[config.mk]
export PLATFORM = asap7
export DESIGN_NAME = multicycle_control_flat
export DESIGN_NICKNAME = d
export VERILOG_FILES = /design/src/rtl/core_pkg.sv /design/src/rtl/multicycle_control_if.sv /design/src/rtl/multicycle_control_alu_decoder.sv /design/src/rtl/multicycle_control.sv /design/src/flat_wrapper.sv
export SDC_FILE = /design/constraint.sdc
export NUM_CORES = 1
export LEC_CHECK = 0
export ABC_AREA = 1
export ABC_CLOCK_PERIOD_IN_PS = 500
export CORE_ASPECT_RATIO = 0.7
export CORE_UTILIZATION = 58
export CORNER = TC
export CTS_BUF_LIST = BUFx16f_ASAP7_75t_R
export CTS_CLUSTER_SIZE = 25
export DETAILED_ROUTE_END_ITERATION = 10
export DONT_BUFFER_PORTS = 1
export GPL_ROUTABILITY_DRIVEN = 0
export HOLD_SLACK_MARGIN = 8.0
export PLACE_DENSITY = 0.8
export SLEW_MARGIN = 20
export SYNTH_ARGS = -nofsm -noshare
export SYNTH_HDL_FRONTEND = slang
export SYNTH_SLANG_ARGS = --single-unit
[constraint.sdc]
# times in ps, capacitances in fF
create_clock -name clk -period 500 [get_ports clk]
set_input_delay 75 -clock clk [delete_from_list [all_inputs] [get_ports clk]]
set_output_delay 75 -clock clk [all_outputs]
set_load 3 [all_outputs]
[src/rtl/core_pkg.sv]
`default_nettype none
// +----------------------------------------------------------------------------+
// | Module      : core_pkg                                                     |
// | Description : Shared types and encodings for the multicycle RV32I control. |
// |               MULTICYCLE_CTRL_TRAP_EN adds the TRAP state.                 |
// | Revision    : 1.0                                                          |
// +----------------------------------------------------------------------------+
package core_pkg;

    typedef enum logic [3:0] {
        S_FETCH    = 4'd0,
        S_DECODE   = 4'd1,
        S_MEMADR   = 4'd2,
        S_MEMREAD  = 4'd3,
        S_MEMWB    = 4'd4,
        S_MEMWRITE = 4'd5,
        S_EXECR    = 4'd6,
        S_EXECI    = 4'd7,
        S_ALUWB    = 4'd8,
        S_BEQ      = 4'd9,
        S_JAL      = 4'd10
`ifdef MULTICYCLE_CTRL_TRAP_EN
        , S_TRAP   = 4'd11
`endif
    } state_t;

    typedef enum logic [1:0] {
        ALUOP_NONE  = 2'b00,
        ALUOP_ADD   = 2'b01,
        ALUOP_SUB   = 2'b10,
        ALUOP_FUNCT = 2'b11
    } alu_op_t;

    localparam logic [6:0] OP_LOAD   = 7'b0000011;
    localparam logic [6:0] OP_STORE  = 7'b0100011;
    localparam logic [6:0] OP_RTYPE  = 7'b0110011;
    localparam logic [6:0] OP_ITYPE  = 7'b0010011;
    localparam logic [6:0] OP_BRANCH = 7'b1100011;
    localparam logic [6:0] OP_JAL    = 7'b1101111;

    localparam logic [2:0] ALU_AND = 3'b000;
    localparam logic [2:0] ALU_OR  = 3'b001;
    localparam logic [2:0] ALU_ADD = 3'b010;
    localparam logic [2:0] ALU_SUB = 3'b110;
    localparam logic [2:0] ALU_SLT = 3'b111;

    localparam logic       ADR_PC     = 1'b0;
    localparam logic       ADR_ALUOUT = 1'b1;
    localparam logic [1:0] RES_ALUOUT = 2'b00;
    localparam logic [1:0] RES_RDATA  = 2'b01;
    localparam logic [1:0] RES_ALU    = 2'b10;
    localparam logic [1:0] SRCA_PC    = 2'b00;
    localparam logic [1:0] SRCA_OLDPC = 2'b01;
    localparam logic [1:0] SRCA_RS1   = 2'b10;
    localparam logic [1:0] SRCB_RS2   = 2'b00;
    localparam logic [1:0] SRCB_IMM   = 2'b01;
    localparam logic [1:0] SRCB_FOUR  = 2'b10;
    localparam logic [1:0] IMM_I      = 2'b00;
    localparam logic [1:0] IMM_S      = 2'b01;
    localparam logic [1:0] IMM_B      = 2'b10;
    localparam logic [1:0] IMM_J      = 2'b11;

    typedef struct packed {
        logic       mem_req;
        logic       adr_src;
        logic       pc_write;
        logic       reg_write;
        logic       mem_write;
        logic [1:0] result_src;
        logic [1:0] alu_src_a;
        logic [1:0] alu_src_b;
        alu_op_t    alu_op;
`ifdef MULTICYCLE_CTRL_TRAP_EN
        logic       illegal;
`endif
    } moore_t;

    function automatic moore_t moore_outputs(input state_t s);
        moore_t m;
        m = '0;
        case (s)
            S_FETCH: begin
                m.mem_req    = 1'b1;
                m.adr_src    = ADR_PC;
                m.result_src = RES_ALU;
                m.alu_src_a  = SRCA_PC;
                m.alu_src_b  = SRCB_FOUR;
                m.alu_op     = ALUOP_ADD;
            end
            S_DECODE: begin
                m.alu_src_a = SRCA_OLDPC;
                m.alu_src_b = SRCB_IMM;
                m.alu_op    = ALUOP_ADD;
            end
            S_MEMADR: begin
                m.alu_src_a = SRCA_RS1;
                m.alu_src_b = SRCB_IMM;
                m.alu_op    = ALUOP_ADD;
            end
            S_MEMREAD: begin
                m.mem_req = 1'b1;
                m.adr_src = ADR_ALUOUT;
            end
            S_MEMWB: begin
                m.result_src = RES_RDATA;
                m.reg_write  = 1'b1;
            end
            S_MEMWRITE: begin
                m.mem_req   = 1'b1;
                m.mem_write = 1'b1;
                m.adr_src   = ADR_ALUOUT;
            end
            S_EXECR: begin
                m.alu_src_a = SRCA_RS1;
                m.alu_src_b = SRCB_RS2;
                m.alu_op    = ALUOP_FUNCT;
            end
            S_EXECI: begin
                m.alu_src_a = SRCA_RS1;
                m.alu_src_b = SRCB_IMM;
                m.alu_op    = ALUOP_FUNCT;
            end
            S_ALUWB: begin
                m.result_src = RES_ALUOUT;
                m.reg_write  = 1'b1;
            end
            S_BEQ: begin
                m.alu_src_a  = SRCA_RS1;
                m.alu_src_b  = SRCB_RS2;
                m.alu_op     = ALUOP_SUB;
                m.result_src = RES_ALUOUT;
            end
            S_JAL: begin
                m.alu_src_a  = SRCA_OLDPC;
                m.alu_src_b  = SRCB_FOUR;
                m.alu_op     = ALUOP_ADD;
                m.result_src = RES_ALUOUT;
                m.pc_write   = 1'b1;
            end
`ifdef MULTICYCLE_CTRL_TRAP_EN
            S_TRAP: m.illegal = 1'b1;
`endif
            default: ;
        endcase
        return m;
    endfunction

    function automatic logic [1:0] imm_sel(input logic [6:0] op);
        case (op)
            OP_STORE:  return IMM_S;
            OP_BRANCH: return IMM_B;
            OP_JAL:    return IMM_J;
            default:   return IMM_I;
        endcase
    endfunction

endpackage
`default_nettype wire

[src/rtl/multicycle_control_if.sv]
`default_nettype none
// +----------------------------------------------------------------------------+
// | Module      : multicycle_control_if                                        |
// | Description : Instruction fields, status and datapath controls bundle.     |
// | Revision    : 1.0                                                          |
// +----------------------------------------------------------------------------+
interface multicycle_control_if;
    logic [6:0] opcode;
    logic [2:0] funct3;
    logic       funct7b5;
    logic       zero;
    logic       mem_ready;
    logic       mem_req;
    logic       adr_src;
    logic       ir_write;
    logic       pc_write;
    logic       reg_write;
    logic       mem_write;
    logic [1:0] result_src;
    logic [1:0] alu_src_a;
    logic [1:0] alu_src_b;
    logic [1:0] imm_src;
    logic [2:0] ula_control;
    logic       illegal_instr;

    modport master (
        input  opcode, funct3, funct7b5, zero, mem_ready,
        output mem_req, adr_src, ir_write, pc_write, reg_write, mem_write,
               result_src, alu_src_a, alu_src_b, imm_src, ula_control, illegal_instr
    );

    modport slave (
        output opcode, funct3, funct7b5, zero, mem_ready,
        input  mem_req, adr_src, ir_write, pc_write, reg_write, mem_write,
               result_src, alu_src_a, alu_src_b, imm_src, ula_control, illegal_instr
    );
endinterface
`default_nettype wire

[src/rtl/multicycle_control_alu_decoder.sv]
`default_nettype none
// +----------------------------------------------------------------------------+
// | Module      : alu_decoder                                                  |
// | Description : ALU operation code from FSM request and funct fields.        |
// | Revision    : 1.0                                                          |
// +----------------------------------------------------------------------------+
module alu_decoder
    import core_pkg::*;
(
    input  var alu_op_t    alu_op_i,
    input  wire logic [2:0] funct3_i,
    input  wire logic       funct7b5_i,
    input  wire logic       op5_i,
    output logic [2:0]      ula_control_o,
    output logic            illegal_o
);

    always_comb begin
        ula_control_o = ALU_AND;
        illegal_o     = 1'b0;
        case (alu_op_i)
            ALUOP_ADD: ula_control_o = ALU_ADD;
            ALUOP_SUB: ula_control_o = ALU_SUB;
            ALUOP_FUNCT: begin
                case (funct3_i)
                    // op5 separates R-type from I-type so addi never turns into sub
                    3'b000:  ula_control_o = (op5_i && funct7b5_i) ? ALU_SUB : ALU_ADD;
                    3'b010:  ula_control_o = ALU_SLT;
                    3'b110:  ula_control_o = ALU_OR;
                    3'b111:  ula_control_o = ALU_AND;
                    default: begin
                        ula_control_o = ALU_ADD;
                        illegal_o     = 1'b1;
                    end
                endcase
            end
            default: ula_control_o = ALU_AND;
        endcase
    end

endmodule
`default_nettype wire

[src/rtl/multicycle_control.sv]
`default_nettype none
// +----------------------------------------------------------------------------+
// | Module      : multicycle_control                                           |
// | Description : Main FSM of the multicycle RV32I core; MULTICYCLE_CTRL_TRAP_EN|
// |               traps unknown opcodes/funct3 and drives illegal_instr.       |
// | Revision    : 1.0                                                          |
// +----------------------------------------------------------------------------+
module multicycle_control
    import core_pkg::*;
(
    input  wire logic            clk,
    input  wire logic            reset,
    multicycle_control_if.master bus
);

    state_t     state_q;
    state_t     state_d;
    moore_t     out_q;
    alu_op_t    w_alu_op;
    logic [2:0] w_ula;
    logic       w_dec_illegal;
    logic       w_mem_done;
    logic       w_fetch_done;

    assign w_mem_done   = out_q.mem_req && bus.mem_ready;
    assign w_fetch_done = (state_q == S_FETCH) && w_mem_done;

    always_comb begin
        state_d = state_q;
        case (state_q)
            S_FETCH:    if (w_mem_done) state_d = S_DECODE;
            S_DECODE: begin
                case (bus.opcode)
                    OP_LOAD, OP_STORE: state_d = S_MEMADR;
                    OP_RTYPE:          state_d = S_EXECR;
                    OP_ITYPE:          state_d = S_EXECI;
                    OP_BRANCH:         state_d = S_BEQ;
                    OP_JAL:            state_d = S_JAL;
`ifdef MULTICYCLE_CTRL_TRAP_EN
                    default:           state_d = S_TRAP;
`else
                    default:           state_d = S_FETCH;
`endif
                endcase
            end
            S_MEMADR:   state_d = (bus.opcode == OP_STORE) ? S_MEMWRITE : S_MEMREAD;
            S_MEMREAD:  if (w_mem_done) state_d = S_MEMWB;
            S_MEMWB:    state_d = S_FETCH;
            S_MEMWRITE: if (w_mem_done) state_d = S_FETCH;
`ifdef MULTICYCLE_CTRL_TRAP_EN
            S_EXECR, S_EXECI: state_d = w_dec_illegal ? S_TRAP : S_ALUWB;
            S_TRAP:     state_d = S_TRAP;
`else
            S_EXECR, S_EXECI: state_d = S_ALUWB;
`endif
            S_ALUWB:    state_d = S_FETCH;
            S_BEQ:      state_d = S_FETCH;
            S_JAL:      state_d = S_ALUWB;
            default:    state_d = S_FETCH;
        endcase
    end

    // Outputs are registered from the next state so they line up with state_q
    always_ff @(posedge clk) begin
        if (reset) begin
            state_q <= S_FETCH;
            out_q   <= moore_outputs(S_FETCH);
        end else begin
            state_q <= state_d;
            out_q   <= moore_outputs(state_d);
        end
    end

    assign w_alu_op = reset ? ALUOP_NONE : out_q.alu_op;

    alu_decoder u_alu_decoder (
        .alu_op_i      (w_alu_op),
        .funct3_i      (bus.funct3),
        .funct7b5_i    (bus.funct7b5),
        .op5_i         (bus.opcode[5]),
        .ula_control_o (w_ula),
        .illegal_o     (w_dec_illegal)
    );

    // Reset masks every output so an in-flight access is dropped immediately
    assign bus.mem_req     = !reset && out_q.mem_req;
    assign bus.adr_src     = !reset && out_q.adr_src;
    assign bus.ir_write    = !reset && w_fetch_done;
    assign bus.pc_write    = !reset && (w_fetch_done || out_q.pc_write ||
                                        ((state_q == S_BEQ) && bus.zero));
    assign bus.reg_write   = !reset && out_q.reg_write;
    assign bus.mem_write   = !reset && out_q.mem_write;
    assign bus.result_src  = reset ? 2'b00 : out_q.result_src;
    assign bus.alu_src_a   = reset ? 2'b00 : out_q.alu_src_a;
    assign bus.alu_src_b   = reset ? 2'b00 : out_q.alu_src_b;
    assign bus.imm_src     = (!reset && ((state_q == S_DECODE) || (state_q == S_MEMADR)))
                             ? imm_sel(bus.opcode) : IMM_I;
    assign bus.ula_control = w_ula;

`ifdef MULTICYCLE_CTRL_TRAP_EN
    assign bus.illegal_instr = !reset && out_q.illegal;
`else
    logic w_unused_illegal;
    assign w_unused_illegal  = w_dec_illegal;
    assign bus.illegal_instr = 1'b0;
`endif

endmodule
`default_nettype wire

[src/flat_wrapper.sv]
// flat-port wrapper written by rule: the top's interface ports become plain ports
module multicycle_control_flat import core_pkg::*;
  (clk, reset, bus_opcode, bus_funct3, bus_funct7b5, bus_zero, bus_mem_ready, bus_mem_req, bus_adr_src, bus_ir_write, bus_pc_write, bus_reg_write, bus_mem_write, bus_result_src, bus_alu_src_a, bus_alu_src_b, bus_imm_src, bus_ula_control, bus_illegal_instr);
  multicycle_control_if bus_i ();
  input  wire logic clk;
  input  wire logic reset;
  input wire logic [$bits(bus_i.opcode)-1:0] bus_opcode;
  input wire logic [$bits(bus_i.funct3)-1:0] bus_funct3;
  input wire logic [$bits(bus_i.funct7b5)-1:0] bus_funct7b5;
  input wire logic [$bits(bus_i.zero)-1:0] bus_zero;
  input wire logic [$bits(bus_i.mem_ready)-1:0] bus_mem_ready;
  output wire logic [$bits(bus_i.mem_req)-1:0] bus_mem_req;
  output wire logic [$bits(bus_i.adr_src)-1:0] bus_adr_src;
  output wire logic [$bits(bus_i.ir_write)-1:0] bus_ir_write;
  output wire logic [$bits(bus_i.pc_write)-1:0] bus_pc_write;
  output wire logic [$bits(bus_i.reg_write)-1:0] bus_reg_write;
  output wire logic [$bits(bus_i.mem_write)-1:0] bus_mem_write;
  output wire logic [$bits(bus_i.result_src)-1:0] bus_result_src;
  output wire logic [$bits(bus_i.alu_src_a)-1:0] bus_alu_src_a;
  output wire logic [$bits(bus_i.alu_src_b)-1:0] bus_alu_src_b;
  output wire logic [$bits(bus_i.imm_src)-1:0] bus_imm_src;
  output wire logic [$bits(bus_i.ula_control)-1:0] bus_ula_control;
  output wire logic [$bits(bus_i.illegal_instr)-1:0] bus_illegal_instr;
  assign bus_i.opcode = bus_opcode;
  assign bus_i.funct3 = bus_funct3;
  assign bus_i.funct7b5 = bus_funct7b5;
  assign bus_i.zero = bus_zero;
  assign bus_i.mem_ready = bus_mem_ready;
  assign bus_mem_req = bus_i.mem_req;
  assign bus_adr_src = bus_i.adr_src;
  assign bus_ir_write = bus_i.ir_write;
  assign bus_pc_write = bus_i.pc_write;
  assign bus_reg_write = bus_i.reg_write;
  assign bus_mem_write = bus_i.mem_write;
  assign bus_result_src = bus_i.result_src;
  assign bus_alu_src_a = bus_i.alu_src_a;
  assign bus_alu_src_b = bus_i.alu_src_b;
  assign bus_imm_src = bus_i.imm_src;
  assign bus_ula_control = bus_i.ula_control;
  assign bus_illegal_instr = bus_i.illegal_instr;
  multicycle_control u_core (.clk(clk), .reset(reset), .bus(bus_i));
endmodule
==> metrics.md, run 1 <==
| Metric | Value |
|---|---|
| Status | complete, no violations |
| Post-synthesis net count | 179 |
| Netlist cell types | 25 |
| CTS tree | built |
| Startpoint types | register |
| Area grow syn2layout | 7.94% |
| DR pass1 iterations | 4 |
| Hold Crit Start | reset |
| Worst Hold Depth | 1 |
| First-pass GRT wire length | 506 um |
| Reg-to-Reg Start | u_core.state_q[2] |
| XOR/XNOR Fraction of Synth Area | 0 |
| Nets | 179 |
| Post-DP HPWL | 262 um |
| Synth top area cells | DFFHQNx1, NOR2x1, NAND2x1 |
| RSZ-0062 raised after global routing | false |
| Dpl ws | 198 ps |
| Total gr overflow | 0 |
| Setup tns final | 0 ps |
| CP Capture Type | output pin |
| Largest family of logic cells by synthesized area | simple AND/OR/NAND/NOR gates |
| Synthesized netlist cell count | 164 |
| Slew of the pin with the lowest slew margin | 99.5 ps |
| Clock latency on the worst-skew pair | 35 ps |
| Most common cell in the synthesized netlist | NOR2x1 |
| R2R depth | 9 |
| Cts repair resizes | 0 |
| Seq/Total Area, Yosys | 0.265 |
| I/O pins | 33 |
| Async set or reset register ratio after synthesis | 0 |
| Die footprint | 59.4 um^2 |
| Fraction of the mapped netlist area in adder cells | 0 |
| Routed len/inst | 1.57 um |
| Setup repair bufs after CTS | 0 |
| Simple-gate share of the synthesized area | 0.486 |
| Arrival @ worst endpoint | 255 ps |
| Leading area contributor after synthesis | DFFHQNx1 |
| CTS sink count | 17 |
| Via count | 1,185 |
| Gr usage total | 0.0685 |
| Reg2reg setup slack | 202 ps |
| Yosys reg bits | 17 |
| Largest net degree at the start of global routing | 21 |
| Worst Skew | 1.10 ps |
| Antenna viol nets, final | 0 |
| Antenna Cells | 0 |
| Peak VDD IR | 2.09 mV |
| Compound-cell area share of the yosys netlist | 0.145 |
| H-tree depth | 1 |
| Vias per inst | 6.02 |
| Iteration-0 DRC Markers | 9 |
| Chip height | 6.76 um |
| Setup violators final | 0 |
| Top_reg_cell synth | DFFHQNx1 |
| Hold Vio Cnt, Final | 0 |
| Worst min-delay path class | in -> reg |
| I/O Buffers | 0 |
| Deepest clock path buffer count | 2 |
| Slew Limit Headroom | 0.689 |
| Avg Inst Size Synth | 0.114 um^2 |
| DRC violations left | 0 |
| Tcrit/Tclk final | 0.661 |
| R2R Path End | u_core.out_q[4] |
| Synth top area share | 0.265 |
| CP required | 425 ps |
| Total CTS buffers | 3 |
| CTS Root Cell | BUFx16f |
| Hold-fix buffers, CTS | 0 |
| Core Region | 31.0 um^2 |
| Max-slew violation count | 0 |
| Yosys warning total | 1 |
| Total Routed Length | 309 um |
| Clk slew on worst S/H paths | 9 ps |
| Rows | 17 |
| Starting density of the core | 0.605 |
| Pleak | 0.0173 uW |
| Max FO, Critical Path | 7 |
| Pwr dens | 5850 nW/um^2 |
| Cell Area, Synth | 18.7 um^2 |
| Fin crit period | 330 ps |
| Max Cap Viol | 0 |
| Critical path class | reg -> out |
| Setup ws final | 170 ps |
| Max Clock Freq | 3030 MHz |
| Vias in the first global route | 1,196 |
| Min-Delay Endpoint | u_core.out_q[11] |
| Synth cell count leaders | NOR2x1, INVx1, DFFHQNx1 |
| Fraction of layout cells with a size suffix above 1 | 0.221 |
| Chip width | 8.79 um |
-- per-layer routing --
| metal | GRT usage | vias to the layer above | routed length (um) | share of wire |
|---|---|---|---|---|
| M3 | 0.147 | 59 | 144 | 0.47 |
| M2 | 0.124 | 602 | 113 | 0.37 |
| M7 | 0 | - | 0 | 0 |
| M5 | 0.0188 | 0 | 18 | 0.058 |
| M1 | - | 501 | - | - |
| M4 | 0.0437 | 23 | 33 | 0.11 |
| M6 | 0 | 0 | 0 | 0 |
-- stage by stage --
stage / std cells / util / instance area, um^2 / total power [uW] / hold slack (ps)
floorplan: 164 / - / 18.7 / 62.0 / 93.9
global placement: 193 / 0.620 / 19.2 / 61.0 / 75.7
detailed placement: 193 / 0.620 / 19.2 / 61.3 / 77.1
CTS: 197 / 0.653 / 20.2 / 119 / 39.1
global route: 197 / 0.653 / 20.2 / 121 / 39.9
finish: 197 / 0.653 / 20.2 / 118 / 40.8
-- worst max-delay path by stage --
stage / cells after the start / slack, ps / startpoint / endpoint
floorplan: 11 / 219 / u_core.state_q[2] / u_core.out_q[2]
global placement: 9 / 205 / u_core.state_q[2] / u_core.out_q[2]
detailed placement: 9 / 198 / u_core.state_q[2] / u_core.out_q[2]
CTS: 5 / 171 / u_core.state_q[0] / bus_imm_src[0]
global route: 5 / 163 / u_core.state_q[0] / bus_imm_src[0]
finish: 5 / 170 / u_core.state_q[0] / bus_imm_src[0]
-- power breakdown --
group | total, uW | switching, uW | internal, uW
clock network | 57.8 | 15.9 | 42.0
logic | 16.5 | 11.3 | 5.20
registers | 44.0 | 1.26 | 42.7
-- logic make-up after synthesis --
group	after synthesis
other	1
buffers and inverters	34
AO/OA/AOI/OAI	24
AND/OR/NAND/NOR	88
flip-flops	17
-- worst max-delay path: stages, from the launching register on --
cell,delay [ps]
DFFHQNx1,82
NOR2x1,35
AND2x2,39
INVx2,13
AO21x1,25
NOR2x1,23
-- cell usage in the layout (no fill, tap or decap), types with 2 or more instances in the layout --
cell type and n:
BUFx16f 3, NOR2x2 4, NAND2x1 15, OR3x1 4, NAND2x2 7, DFFHQNx1 17, INVx1 21, AND2x2 8
AO21x1 3, AOI21x1 6, OAI21x1 10, NOR3x1 3, NOR2x1 33, OA211x2 2, INVx2 8, AND3x1 6
OA21x2 2, NAND3x1 6
-- final cells by class --
type | instances | area, um^2
fill | 169 | 10.8
clock buffer | 3 | 0.962
clock inverter | 1 | 0.0583
inverter | 29 | 1.40
tie | 1 | 0.0437
multi-input combinational | 112 | 11.8
sequential | 17 | 4.96
tap | 34 | 0.991
-- flip-flops by register name, indices dropped and copies added, names as in the netlist --
signal / cells
u_core.state_q: 4
u_core.out_q: 13
(Power assumes the default switching activity.)
==> run 2, diff against run 1 <==
--- a/config.mk
+++ b/config.mk
@@ -6,7 +6,7 @@
 export NUM_CORES = 1
 export LEC_CHECK = 0
 export ABC_AREA = 1
-export ABC_CLOCK_PERIOD_IN_PS = 500
+export ABC_CLOCK_PERIOD_IN_PS = 310
 export CORE_ASPECT_RATIO = 0.7
 export CORE_UTILIZATION = 58
 export CORNER = TC
==> constraint.sdc (replaced) <==
# times in ps, capacitances in fF
create_clock -name clk -period 310 [get_ports clk]
set_input_delay 46.5 -clock clk [delete_from_list [all_inputs] [get_ports clk]]
set_output_delay 46.5 -clock clk [all_outputs]
set_load 3 [all_outputs]
==> metrics.md, run 2 (same netlist as run 1, synthesis figures left out) <==
| Metric | Value |
|---|---|
| Pwr dens | 9320 nW/um^2 (+59%) |
| Startpoint types | register |
| Slew Limit Headroom | 0.696 (+0.00730) |
| H-tree depth | 1 (unchanged) |
| Pint | 146 uW (+62%) |
| Slowest stage delay, CP | 68 ps (-14 ps) |
| Setup tns final | 0 ps (unchanged) |
| Setup ws final | 12.1 ps (-157 ps) |
| CP required | 264 ps (-161 ps) |
| # fillers | 168 (-0.59%) |
| CTS sink count | 17 (unchanged) |
| Worst Setup EP | bus_imm_src[0] |
| Total CTS buffers | 3 (unchanged) |
| Dpl ws | 16.9 ps (-182 ps) |
| Slowest cell on crit path | DFFHQNx1 |
| Post-DP HPWL | 277 um (+5.8%) |
| Clock latency on the worst-skew pair | 36 ps (about the same) |
| Critical path class | reg -> out |
| Largest net degree at the start of global routing | 21 (unchanged) |
| Tcrit/Tclk final | 0.961 |
| Placed Instances | 197 (+2.1%) |
| RSZ-0062 raised after global routing | false |
| Cell Count, Final, Fillers Out | 201 (+2.0%) |
| I/O Buffers | 0 (unchanged) |
| Max-slew violation count | 0 (unchanged) |
| Deepest clock path buffer count | 2 (unchanged) |
| Chip width | 8.79 um (unchanged) |
| CP Capture Type | output pin |
| Peak VDD IR | 3.17 mV (+51%) |
| Starting density of the core | 0.605 (unchanged) |
| Antenna Cells | 0 (unchanged) |
| Via count | 1,206 (+1.8%) |
| Arrival @ worst endpoint | 251 ps (-4 ps) |
| Gr usage total | 0.0725 (+0.00403) |
| Clock power frac | 0.486 (-0.003) |
| Hold Vio Cnt, Final | 0 (unchanged) |
| R2R depth | 9 (unchanged) |
| Crit-path cells | INVx2, NOR2x1, AND2x2, INVx2, AO21x1, NOR2x1 |
| I/O pins | 33 (unchanged) |
| Die footprint | 59.4 um^2 (unchanged) |
| Worst Skew | 1.39 ps (+0.283 ps) |
| Cts repair resizes | 0 (unchanged) |
| Max Clock Freq | 3360 MHz |
| Reg2reg setup slack | 19 ps (-183 ps) |
| Antenna viol nets, final | 0 (unchanged) |
| Total gr overflow | 0 (unchanged) |
| Setup violators final | 0 (unchanged) |
| Vias in the first global route | 1,244 (+4.0%) |
| Routed len/inst | 1.61 um (+2.8%) |
| Worst min-delay path class | in -> reg |
| Vias per inst | 6.00 (-0.25%) |
| Fraction of layout cells with a size suffix above 1 | 0.234 (+0.0127) |
| CTS tree | built |
| Rows | 17 (unchanged) |
| Iteration-0 DRC Markers | 8 (-1) |
| First-pass GRT wire length | 537 um (+6.1%) |
| Sw Pwr | 46.0 uW (+62%) |
| Total Routed Length | 324 um (+4.9%) |
| DRC violations left | 0 (unchanged) |
| Reg with most FFs | u_core.out_q |
| Reg-to-Reg Start | u_core.state_q[1] |
| Largest regs | u_core.out_q: 13 flops, u_core.state_q: 4 flops |
| Hold-fix buffers, CTS | 0 (unchanged) |
| Max Cap Viol | 0 (unchanged) |
| Status | complete, no violations |
| Nets | 183 (+2.2%) |
| Core Region | 31.0 um^2 (unchanged) |
| Setup repair bufs after CTS | 0 (unchanged) |
| DR pass1 iterations | 2 (-2) |
| Crit path launch | u_core.state_q[1] |
| Largest register FFs | 13 (unchanged) |
| Clk slew on worst S/H paths | 9 ps (about the same) |
| Area grow syn2layout | 9.73% |
| R2R Path End | u_core.out_q[2] |
| Chip height | 6.76 um (unchanged) |
| Pleak | 0.0180 uW (+3.8%) |
| Slew of the pin with the lowest slew margin | 97.1 ps (-2.33 ps) |
| Most common cell after layout, fill and taps aside | NOR2x1 |
| CTS Root Cell | BUFx16f |
| Max FO, Critical Path | 5 (-2) |
| Sw Share | 0.240 (about the same) |
| Most frequent cells in the layout | NOR2x1, INVx1, DFFHQNx1 |
| Fin crit period | 298 ps |
| Comb pwr share | 0.145 (+0.006) |
| Sequential Power Share | 0.369 (-0.003) |
==> run 2: changes by cell type in the layout (fill, tap and decap cells not counted), sizes merged <==
cell  before  now
BUF        3    7
==> run 2: layout make-up <==
class | instances | area, um^2 | area share
clock buffers | 3 | 0.962 | 0.0468
well taps | 34 | 0.991 | 0.0482
clock inverters | 1 | 0.0437 | 0.00213
tie cells | 1 | 0.0437 | 0.00213
flip-flops and latches | 17 | 4.96 | 0.241
inverters | 29 | 1.40 | 0.0681
multi-input cells | 112 | 11.8 | 0.574
repair buffers | 4 | 0.350 | 0.0170
==> run 2: worst max-delay path, delay by kind of cell (launching register included) <==
family                 cells  cell delay (ps)
AND/OR/NAND/NOR            3               82
flip-flops                 1               68
buffers and inverters      2               38
AO/OA/AOI/OAI              1               25
==> run 2: power groups by stage <==
| stage | sequential, uW | combinational, uW | clock [uW] |
|---|---|---|---|
| 2_1_floorplan | 71.4 | 28.6 | 0 |
| 4_1_cts | 70.8 | 27.9 | 93.4 |
| 5_1_grt | 70.8 | 29.2 | 95.6 |
| 3_5_place_dp | 72.1 | 27.8 | 0 |
| 6_report | 70.7 | 27.8 | 93.1 |
| 3_3_place_gp | 72.0 | 27.4 | 0 |
==> run 2: per-stage QoR <==
| stage | power, uW | utilization | hold WS, ps | cell area (um^2) |
|---|---|---|---|---|
| 2_1_floorplan | 100 | - | 71.0 | 18.7 |
| 3_3_place_gp | 99.4 | 0.631 | 47.2 | 19.6 |
| 3_5_place_dp | 99.9 | 0.631 | 48.2 | 19.6 |
| 4_1_cts | 192 | 0.664 | 9.96 | 20.6 |
| 5_1_grt | 196 | 0.664 | 10.8 | 20.6 |
| 6_report | 192 | 0.664 | 10.9 | 20.6 |
==> run 2: worst min-delay path by stage <==
stage               slack [ps]  depth (start not counted)                end  start
finish                      11                          1   u_core.out_q[11]  reset
floorplan                   71                          2  u_core.state_q[3]  reset
detailed placement          48                          1   u_core.out_q[11]  reset
global placement            47                          1   u_core.out_q[11]  reset
CTS                         10                          1   u_core.out_q[11]  reset
global route                11                          1   u_core.out_q[11]  reset
==> run 2: per-layer routing <==
metal	wire, um	global-route usage
M2	118	0.139
M3	154	0.156
M4	35	0.0381
M5	16	0.0196
M6	0	0
M7	0	0
==> run 3, diff against run 2 <==
--- a/config.mk
+++ b/config.mk
@@ -17,6 +17,7 @@
 export GPL_ROUTABILITY_DRIVEN = 0
 export HOLD_SLACK_MARGIN = 8.0
 export PLACE_DENSITY = 0.8
+export RECOVER_POWER = 100
 export SLEW_MARGIN = 20
 export SYNTH_ARGS = -nofsm -noshare
 export SYNTH_HDL_FRONTEND = slang
==> metrics.md, run 3 (same netlist as run 1, synthesis figures left out) <==
| Metric | Value |
|---|---|
| Total gr overflow | 0 (unchanged) |
| Rows | 17 (unchanged) |
| Routed len/inst | 1.61 um (unchanged) |
| Total CTS buffers | 3 (unchanged) |
| Pint | 145 uW (-0.11%) |
| First-pass GRT wire length | 537 um (unchanged) |
| Area grow syn2layout | 9.26% |
| Chip width | 8.79 um (unchanged) |
| Total Routed Length | 324 um (unchanged) |
| Reg-to-Reg Start | u_core.state_q[1] |
| Setup tns final | 0 ps (unchanged) |
| Reg with most FFs | u_core.out_q |
| Max Cap Viol | 0 (unchanged) |
| Slew Limit Headroom | 0.697 (+0.00104) |
| Largest register FFs | 13 (unchanged) |
| Hold Crit Start | reset |
| Setup violators final | 0 (unchanged) |
| RSZ-0062 raised after global routing | false |
| Most frequent cells in the layout | NOR2x1, INVx1, DFFHQNx1 |
| DR pass1 iterations | 2 (unchanged) |
| Sw Pwr | 46.0 uW (about the same) |
| Arrival @ worst endpoint | 252 ps (about the same) |
| I/O pins | 33 (unchanged) |
| Max Clock Freq | 3350 MHz (-0.11%) |
| Hold Vio Cnt, Final | 0 (unchanged) |
| Max FO, Critical Path | 5 (unchanged) |
| H-tree depth | 1 (unchanged) |
| CP required | 264 ps (about the same) |
| DRC violations left | 0 (unchanged) |
| CTS Root Cell | BUFx16f |
| Most common cell after layout, fill and taps aside | NOR2x1 |
| Pleak | 0.0178 uW (-0.95%) |
| M3 wire len | 153 um (-0.65%) |
| Crit path launch | u_core.state_q[1] |
| Max-slew violation count | 0 (unchanged) |
| # fillers | 169 (+0.60%) |
| Clk slew on worst S/H paths | 9 ps (about the same) |
| Die footprint | 59.4 um^2 (unchanged) |
| Slew of the pin with the lowest slew margin | 96.8 ps (-0.332 ps) |
| Largest net degree at the start of global routing | 21 (unchanged) |
| I/O Buffers | 0 (unchanged) |
| CTS tree | built |
| Antenna viol nets, final | 0 (unchanged) |
| Cts repair resizes | 0 (unchanged) |
| Nets | 183 (unchanged) |
| DRT M2 WL | 117 um (-0.85%) |
| Deepest clock path buffer count | 2 (unchanged) |
| Worst Skew | 1.38 ps (-0.00272 ps) |
| Core Region | 31.0 um^2 (unchanged) |
| Gr usage total | 0.0725 (unchanged) |
| Detail Route M4 WL | 37 um (+5.7%) |
| Pwr dens | 9350 nW/um^2 (+0.32%) |
| CP Capture Type | output pin |
| Fraction of layout cells with a size suffix above 1 | 0.228 (-0.00599) |
| Sw Share | 0.240 (about the same) |
| Comb pwr share | 0.144 (about the same) |
| Post-DP HPWL | 277 um (unchanged) |
| Vias in the first global route | 1,244 (unchanged) |
| Clock latency on the worst-skew pair | 36 ps (about the same) |
| CTS sink count | 17 (unchanged) |
| Peak VDD IR | 3.16 mV (about the same) |
| Fin crit period | 298 ps (+0.331 ps) |
| Vias per inst | 6.01 (+0.25%) |
| Cell area after layout | 20.5 um^2 (-0.43%) |
| Largest regs | u_core.out_q: 13 flops, u_core.state_q: 4 flops |
| Startpoint types | register |
| Via count | 1,209 (+0.25%) |
| Starting density of the core | 0.605 (unchanged) |
| Hold-fix buffers, CTS | 0 (unchanged) |
| Clock power frac | 0.486 (about the same) |
| Iteration-0 DRC Markers | 6 (-2) |
| Status | complete, no violations |
| Sequential Power Share | 0.370 (about the same) |
| Critical path class | reg -> out |
| Worst min-delay path class | in -> reg |
| Post-DP Area | 19.6 um^2 (unchanged) |
| Tcrit/Tclk final | 0.962 (+0.00107) |
| Chip height | 6.76 um (unchanged) |
| Setup repair bufs after CTS | 0 (unchanged) |
| Antenna Cells | 0 (unchanged) |
## run 3: cell type report
cell class	instances	area [um^2]	share of cell area
multi-input combinational	112	11.8	0.574
sequential	17	4.96	0.242
inverter	29	1.40	0.0684
tap	34	0.991	0.0484
clock buffer	3	0.962	0.0470
timing repair buffer	4	0.321	0.0157
clock inverter	1	0.0437	0.00214
tie	1	0.0437	0.00214
## run 3: stage by stage
stage / util / hold WS (ps) / setup WS [ps] / total power, uW / std cells
final: 0.661 / 7.73 / 11.8 / 191 / 201
after global routing: 0.661 / 8.81 / 4.83 / 195 / 201
after CTS: 0.664 / 9.96 / 13.2 / 192 / 201
after detailed placement: 0.631 / 48.2 / 16.9 / 99.9 / 197
after global placement: 0.631 / 47.2 / 22.9 / 99.4 / 197
after floorplan: - / 71.0 / 28.9 / 100 / 164
## run 3: power groups by stage
stage / logic (uW) / clock network, uW / registers (uW)
finish: 27.6 / 93.1 / 70.7
CTS: 27.9 / 93.4 / 70.8
detailed placement: 27.8 / 0 / 72.1
floorplan: 28.6 / 0 / 71.4
global route: 29.0 / 95.6 / 70.8
global placement: 27.4 / 0 / 72.0
## run 3: critical path: stages, from the launching register on
cell and delay (ps):
DFFHQNx1 68, INVx2 24, NOR2x1 21, AND2x2 38
INVx2 14, AO21x1 25, NOR2x1 24
## run 3: worst paths after layout
kind / end / slack, ps / cells past startpoint
min reg2reg: u_core.out_q[6] / 108 / 4
max reg2reg: u_core.out_q[2] / 19 / 9
max: bus_imm_src[0] / 12 / 6
min: u_core.out_q[8] / 8 / 1
## run 3: per-layer routing
metal	part of all wire	up-vias	track usage
M1	-	509	-
M2	0.36	612	0.139
M3	0.47	70	0.156
M4	0.11	18	0.0381
M5	0.049	0	0.0196
M6	0	0	0
M7	0	-	0
